===== src/rtl/serial_slice_adder.sv =====
// Multi-cycle add/subtract unit: SLICE chained full-adder cells per clock,
// ripple carry held in a register between slices, start/busy/done handshake.
module serial_slice_adder #(
  parameter int WIDTH = 8,
  parameter int SLICE = 1
) (
  input  logic             CLK,
  input  logic             RST_n,
  input  logic             Start,
  input  logic             Sub,
  input  logic [WIDTH-1:0] A,
  input  logic [WIDTH-1:0] B,
  input  logic             Cin,
  output logic             Busy,
  output logic             Done,
  output logic [WIDTH-1:0] Result,
  output logic             Cout,
  output logic             Overflow
);

  localparam int N  = WIDTH / SLICE;
  localparam int CW = (N > 1) ? $clog2(N) : 1;

  generate
    if (WIDTH < 2 || SLICE < 1 || (WIDTH % SLICE) != 0) begin : g_bad_params
      $error("serial_slice_adder: SLICE must divide WIDTH exactly and WIDTH must be >= 2");
    end
  endgenerate

  typedef enum logic [1:0] {
    IDLE = 2'd0,
    RUN  = 2'd1,
    DONE = 2'd2
  } state_t;

  state_t           state_reg;
  state_t           state_next;

  logic [WIDTH-1:0] a_reg;
  logic [WIDTH-1:0] bx_reg;
  logic [WIDTH-1:0] acc_reg;
  logic [WIDTH-1:0] acc_next;
  logic [WIDTH-1:0] result_reg;
  logic [CW-1:0]    cnt_reg;
  logic             carry_reg;
  logic             cout_reg;
  logic             ovf_reg;

  logic [SLICE-1:0] a_slice;
  logic [SLICE-1:0] bx_slice;
  logic [SLICE-1:0] slice_sum;
  logic [SLICE:0]   chain;
  logic             last_slice;

  assign last_slice = (state_reg == RUN) && (cnt_reg == CW'(N - 1));

  assign a_slice  = a_reg[cnt_reg * SLICE +: SLICE];
  assign bx_slice = bx_reg[cnt_reg * SLICE +: SLICE];
  assign chain[0] = carry_reg;

  generate
    for (genvar gi = 0; gi < SLICE; gi++) begin : g_fa
      assign slice_sum[gi] = a_slice[gi] ^ bx_slice[gi] ^ chain[gi];
      assign chain[gi+1]   = (a_slice[gi] & bx_slice[gi]) |
                             (chain[gi] & (a_slice[gi] ^ bx_slice[gi]));
    end
  endgenerate

  // Accumulator with the current slice merged in; on the last slice this is the full result.
  always_comb begin
    acc_next = acc_reg;
    acc_next[cnt_reg * SLICE +: SLICE] = slice_sum;
  end

  always_ff @(posedge CLK or negedge RST_n) begin
    if (!RST_n) begin
      state_reg <= IDLE;
    end else begin
      state_reg <= state_next;
    end
  end

  always_comb begin
    state_next = state_reg;
    case (state_reg)
      IDLE:    if (Start) state_next = RUN;
      RUN:     if (last_slice) state_next = DONE;
      DONE:    state_next = IDLE;
      default: state_next = IDLE;
    endcase
  end

  always_ff @(posedge CLK or negedge RST_n) begin
    if (!RST_n) begin
      a_reg      <= '0;
      bx_reg     <= '0;
      acc_reg    <= '0;
      result_reg <= '0;
      cnt_reg    <= '0;
      carry_reg  <= 1'b0;
      cout_reg   <= 1'b0;
      ovf_reg    <= 1'b0;
    end else begin
      case (state_reg)
        IDLE: begin
          if (Start) begin
            // Subtract is A + ~B + ~Cin, so the borrow-in becomes an inverted carry-in.
            a_reg     <= A;
            bx_reg    <= Sub ? ~B : B;
            carry_reg <= Sub ? ~Cin : Cin;
            cnt_reg   <= '0;
            acc_reg   <= '0;
          end
        end
        RUN: begin
          acc_reg   <= acc_next;
          carry_reg <= chain[SLICE];
          cnt_reg   <= cnt_reg + 1'b1;
          if (last_slice) begin
            result_reg <= acc_next;
            cout_reg   <= chain[SLICE];
            ovf_reg    <= chain[SLICE] ^ chain[SLICE-1];
          end
        end
        default: begin
        end
      endcase
    end
  end

  assign Busy     = (state_reg != IDLE);
  assign Done     = (state_reg == DONE);
  assign Result   = result_reg;
  assign Cout     = cout_reg;
  assign Overflow = ovf_reg;

endmodule

===== config.mk =====
export PLATFORM = asap7
export DESIGN_NAME = serial_slice_adder
export DESIGN_NICKNAME = d
export VERILOG_FILES = /design/src/rtl/serial_slice_adder.sv
export SDC_FILE = /design/constraint.sdc
export NUM_CORES = 1
export LEC_CHECK = 0
export ABC_AREA = 1
export ABC_CLOCK_PERIOD_IN_PS = 580
export BUFFER_PORTS_ARGS = -buffer_cell BUFx4_ASAP7_75t_R
export CORE_UTILIZATION = 35
export CORNER = TC
export CTS_CLUSTER_SIZE = 40
export DETAILED_ROUTE_END_ITERATION = 7
export GPL_TIMING_DRIVEN = 0
export SKIP_LAST_GASP = 1
export SYNTH_ARGS = -nofsm -noshare
export SYNTH_HDL_FRONTEND = slang
export SYNTH_SLANG_ARGS = --single-unit
export TNS_END_PERCENT = 20

===== constraint.sdc =====
# times in ps, capacitances in fF
create_clock -name CLK -period 580 [get_ports CLK]
set_clock_uncertainty 15 [all_clocks]
set_input_delay 58 -clock CLK [delete_from_list [all_inputs] [get_ports CLK]]
set_output_delay 58 -clock CLK [all_outputs]
set_load 1 [all_outputs]

==> summary.txt <==
share of the synthesized area in the top cell type -> 0.435
Area growth syn-to-layout -> 22.5%
Worst Reg-to-Reg Cells -> 10
VDD IR-drop max -> 2.96 mV
filler instances -> 513
Ant. Diodes -> 0
final setup vio count -> 0
CTS tree -> done
Synth cell types -> 27
NetSw -> 225 µW
largest net degree at the start of global routing -> 40
dpl hpwl -> 439 µm
slowest CP cell -> FAx1
Switching Fraction -> 0.463
Worst Tran Pin Value -> 145 ps
Critical Path RT -> 601 ps
synthesized cell area -> 34.0 µm²
Reg2Reg Launch Point -> cnt_reg[0]
Starting Density -> 0.356
Ys Warns -> 1
TritonCTS buffer count -> 5
crit start category -> flip-flop
Reg-to-Reg End -> acc_reg[3]
vias in the first global route -> 2041
Slew headroom -> 0.547
Critical path origin -> cnt_reg[0]
Max Slew Vio Count -> 0
# DRC -> 0
CP Class -> reg2reg
leading area contributor after synthesis -> DFFASRHQNx1
# IOs -> 33
period utilization -> 0.818
endpoints failing hold -> 0
Pwr per Cell Area -> 11700 nW/µm²
RePlAce Congestion -> 0.529
routed length per instance -> 1.53 µm
critical-path cell list -> BUFx4f, BUFx2, NAND2x1, AOI21x1, OAI21x1, NAND2x1, FAx1, INVx1, AOI21x1, OAI21x1
core region area -> 95.5 µm²
Min Hold Slack -> 11.0 ps
remaining antenna violation count -> 0
die height -> 11.9 µm
global-route wire length before repair -> 969 µm
Root Buffer -> BUFx2
post-cts sizing count -> 0
minimum clock period -> 475 ps
power share of the sequential group -> 0.303
Post-Syn Area per Cell -> 0.142 µm²
ratio of cells with drive above 1 in the final layout -> 0.269
die area -> 141 µm²
number of H-tree levels -> 2
reg2reg setup slack -> 105 ps
Reg clk slew, reported paths -> 37 ps
Crit. End Element -> flip-flop
Leak -> 27.6 nW
number of vias per cell -> 5.47
setup tns final -> 0 ps
number of max-cap violations -> 0
critical-path maximum fanout -> 10
CP endpoint -> acc_reg[3]
status -> completed
sequential element share of the synthesized area -> 0.435
total power -> 486 µW
hold path cells -> 2
Port Buffers -> 30
RSZ-0062 raised after global routing -> false
CP arrival -> 496 ps
Int Pwr -> 261 µW
Die X -> 11.9 µm
clock power share -> 0.099
drt first pass iters -> 4
synth top area cells -> DFFASRHQNx1, NAND2x1, AOI21x1
Comb pwr share -> 0.599
Cells after Synth -> 240
Clock Latency Late Sink -> 54 ps
row count -> 36
total wire length -> 594 µm
Vias -> 2121
Net count, final -> 338
clk buf depth -> 2
fin util -> 0.436
grt ovf -> 0
Fmax -> 2110 MHz
CP max stage delay -> 112 ps
GR Util All Layers -> 0.0550
DRT iter0 DRCs -> 25
HP Class -> in2reg
CTS Sinks -> 39
#FFs+latches synth -> 39
power groups by stage:
stage	logic (mW)	clock network (mW)	registers (mW)
after floorplan	0.245	0	0.148
after global placement	0.292	0	0.150
after detailed placement	0.294	0	0.150
after CTS	0.295	0.0488	0.147
after global routing	0.308	0.0512	0.149
final	0.291	0.0481	0.147
worst min path at each step:
stage	start	to	slack [ps]
6_report	A[5]	a_reg[5]	11
5_1_grt	A[5]	a_reg[5]	6
4_1_cts	RST_n	Result[0]	2
3_5_place_dp	Overflow	Overflow	42
3_3_place_gp	Result[7]	Result[7]	42
2_1_floorplan	RST_n	Cout	22
metal layers:
layer	wire length [µm]	global-route usage	share of wire
M2	260	0.127	0.44
M3	276	0.107	0.46
M4	41	0.0224	0.069
M5	15	0.0139	0.025
M6	0	0	0
M7	0	0	0
kinds of logic (layout without fill, tap and decap cells):
kind of cell | Yosys count | after routing | share of synthesized area
xor+xnor | 10 | 10 | 0.0472
other cells | 1 | 39 | 0.00129
buf+inv | 46 | 84 | 0.0828
fa+ha+maj | 1 | 1 | 0.00601
compound gates | 70 | 70 | 0.227
simple gates | 73 | 73 | 0.201
flops | 39 | 39 | 0.435
metrics by stage:
stage          instance area (µm²)  std cells  setup WS, ps
2_1_floorplan                 35.6        278           157
3_3_place_gp                  40.8        380           106
3_5_place_dp                  40.8        380           100
4_1_cts                       41.6        387           101
5_1_grt                       41.6        388          83.9
6_report                      41.6        388           105
repair_timing:
item,in CTS,in global routing
setup endpoints to repair,0,0
setup buffers,0,0
hold buffers,0,1
hold endpoints to repair,0,2
cell usage in the layout (no fill, tap or decap):
cell type    synthesis  final
DFFASRHQNx1         39     39
BUFx12f              1      1
BUFx4f               1      1
BUFx8                0      1
INVx3                1      1
XNOR2x2              8      8
BUFx10               0      1
OA21x2               4      4
FAx1                 1      1
NOR2x2               3      3
OR2x2               10     10
NAND2x2              1      1
AND3x1               6      6
XOR2x2               2      2
OAI21x1             25     25
BUFx3                1      1
BUFx2                6     12
INVx1               30     30
AOI21x1             25     25
INVx8                1      1
AND2x2               3      3
NAND3x1              3      3
NOR2x1              13     13
TIEHIx1              1     39
OAI22x1              1      1
INVx2                4      4
BUFx4                0     30
AO21x1              15     15
BUFx6f               1      1
NAND2x1             34     34
synth_stat cells:
cell type	number
DFFASRHQNx1	39
NAND2x1	34
INVx1	30
AOI21x1	25
OAI21x1	25
AO21x1	15
NOR2x1	13
OR2x2	10
XNOR2x2	8
AND3x1	6
BUFx2	6
INVx2	4
OA21x2	4
AND2x2	3
NAND3x1	3
NOR2x2	3
XOR2x2	2
BUFx12f	1
BUFx3	1
BUFx4f	1
BUFx6f	1
FAx1	1
INVx3	1
INVx8	1
NAND2x2	1
OAI22x1	1
TIEHIx1	1
layout make-up:
class / instances / area, µm² / area share
plain buffers: 10 / 1.05 / 0.0252
clock buffers: 7 / 0.744 / 0.0179
inverters: 36 / 1.76 / 0.0424
multi-input cells: 154 / 16.3 / 0.393
flip-flops and latches: 39 / 14.8 / 0.355
well taps: 72 / 2.10 / 0.0504
tie cells: 39 / 1.71 / 0.0410
repair buffers: 31 / 3.13 / 0.0753
critical path: cells and delay by family, from the launching register on:
family / cells / cell delay (ps)
fa+ha+maj: 1 / 112
flops: 1 / 64
simple gates: 2 / 42
compound gates: 4 / 76
buf+inv: 3 / 144
Power figures use the tool's default switching activity.
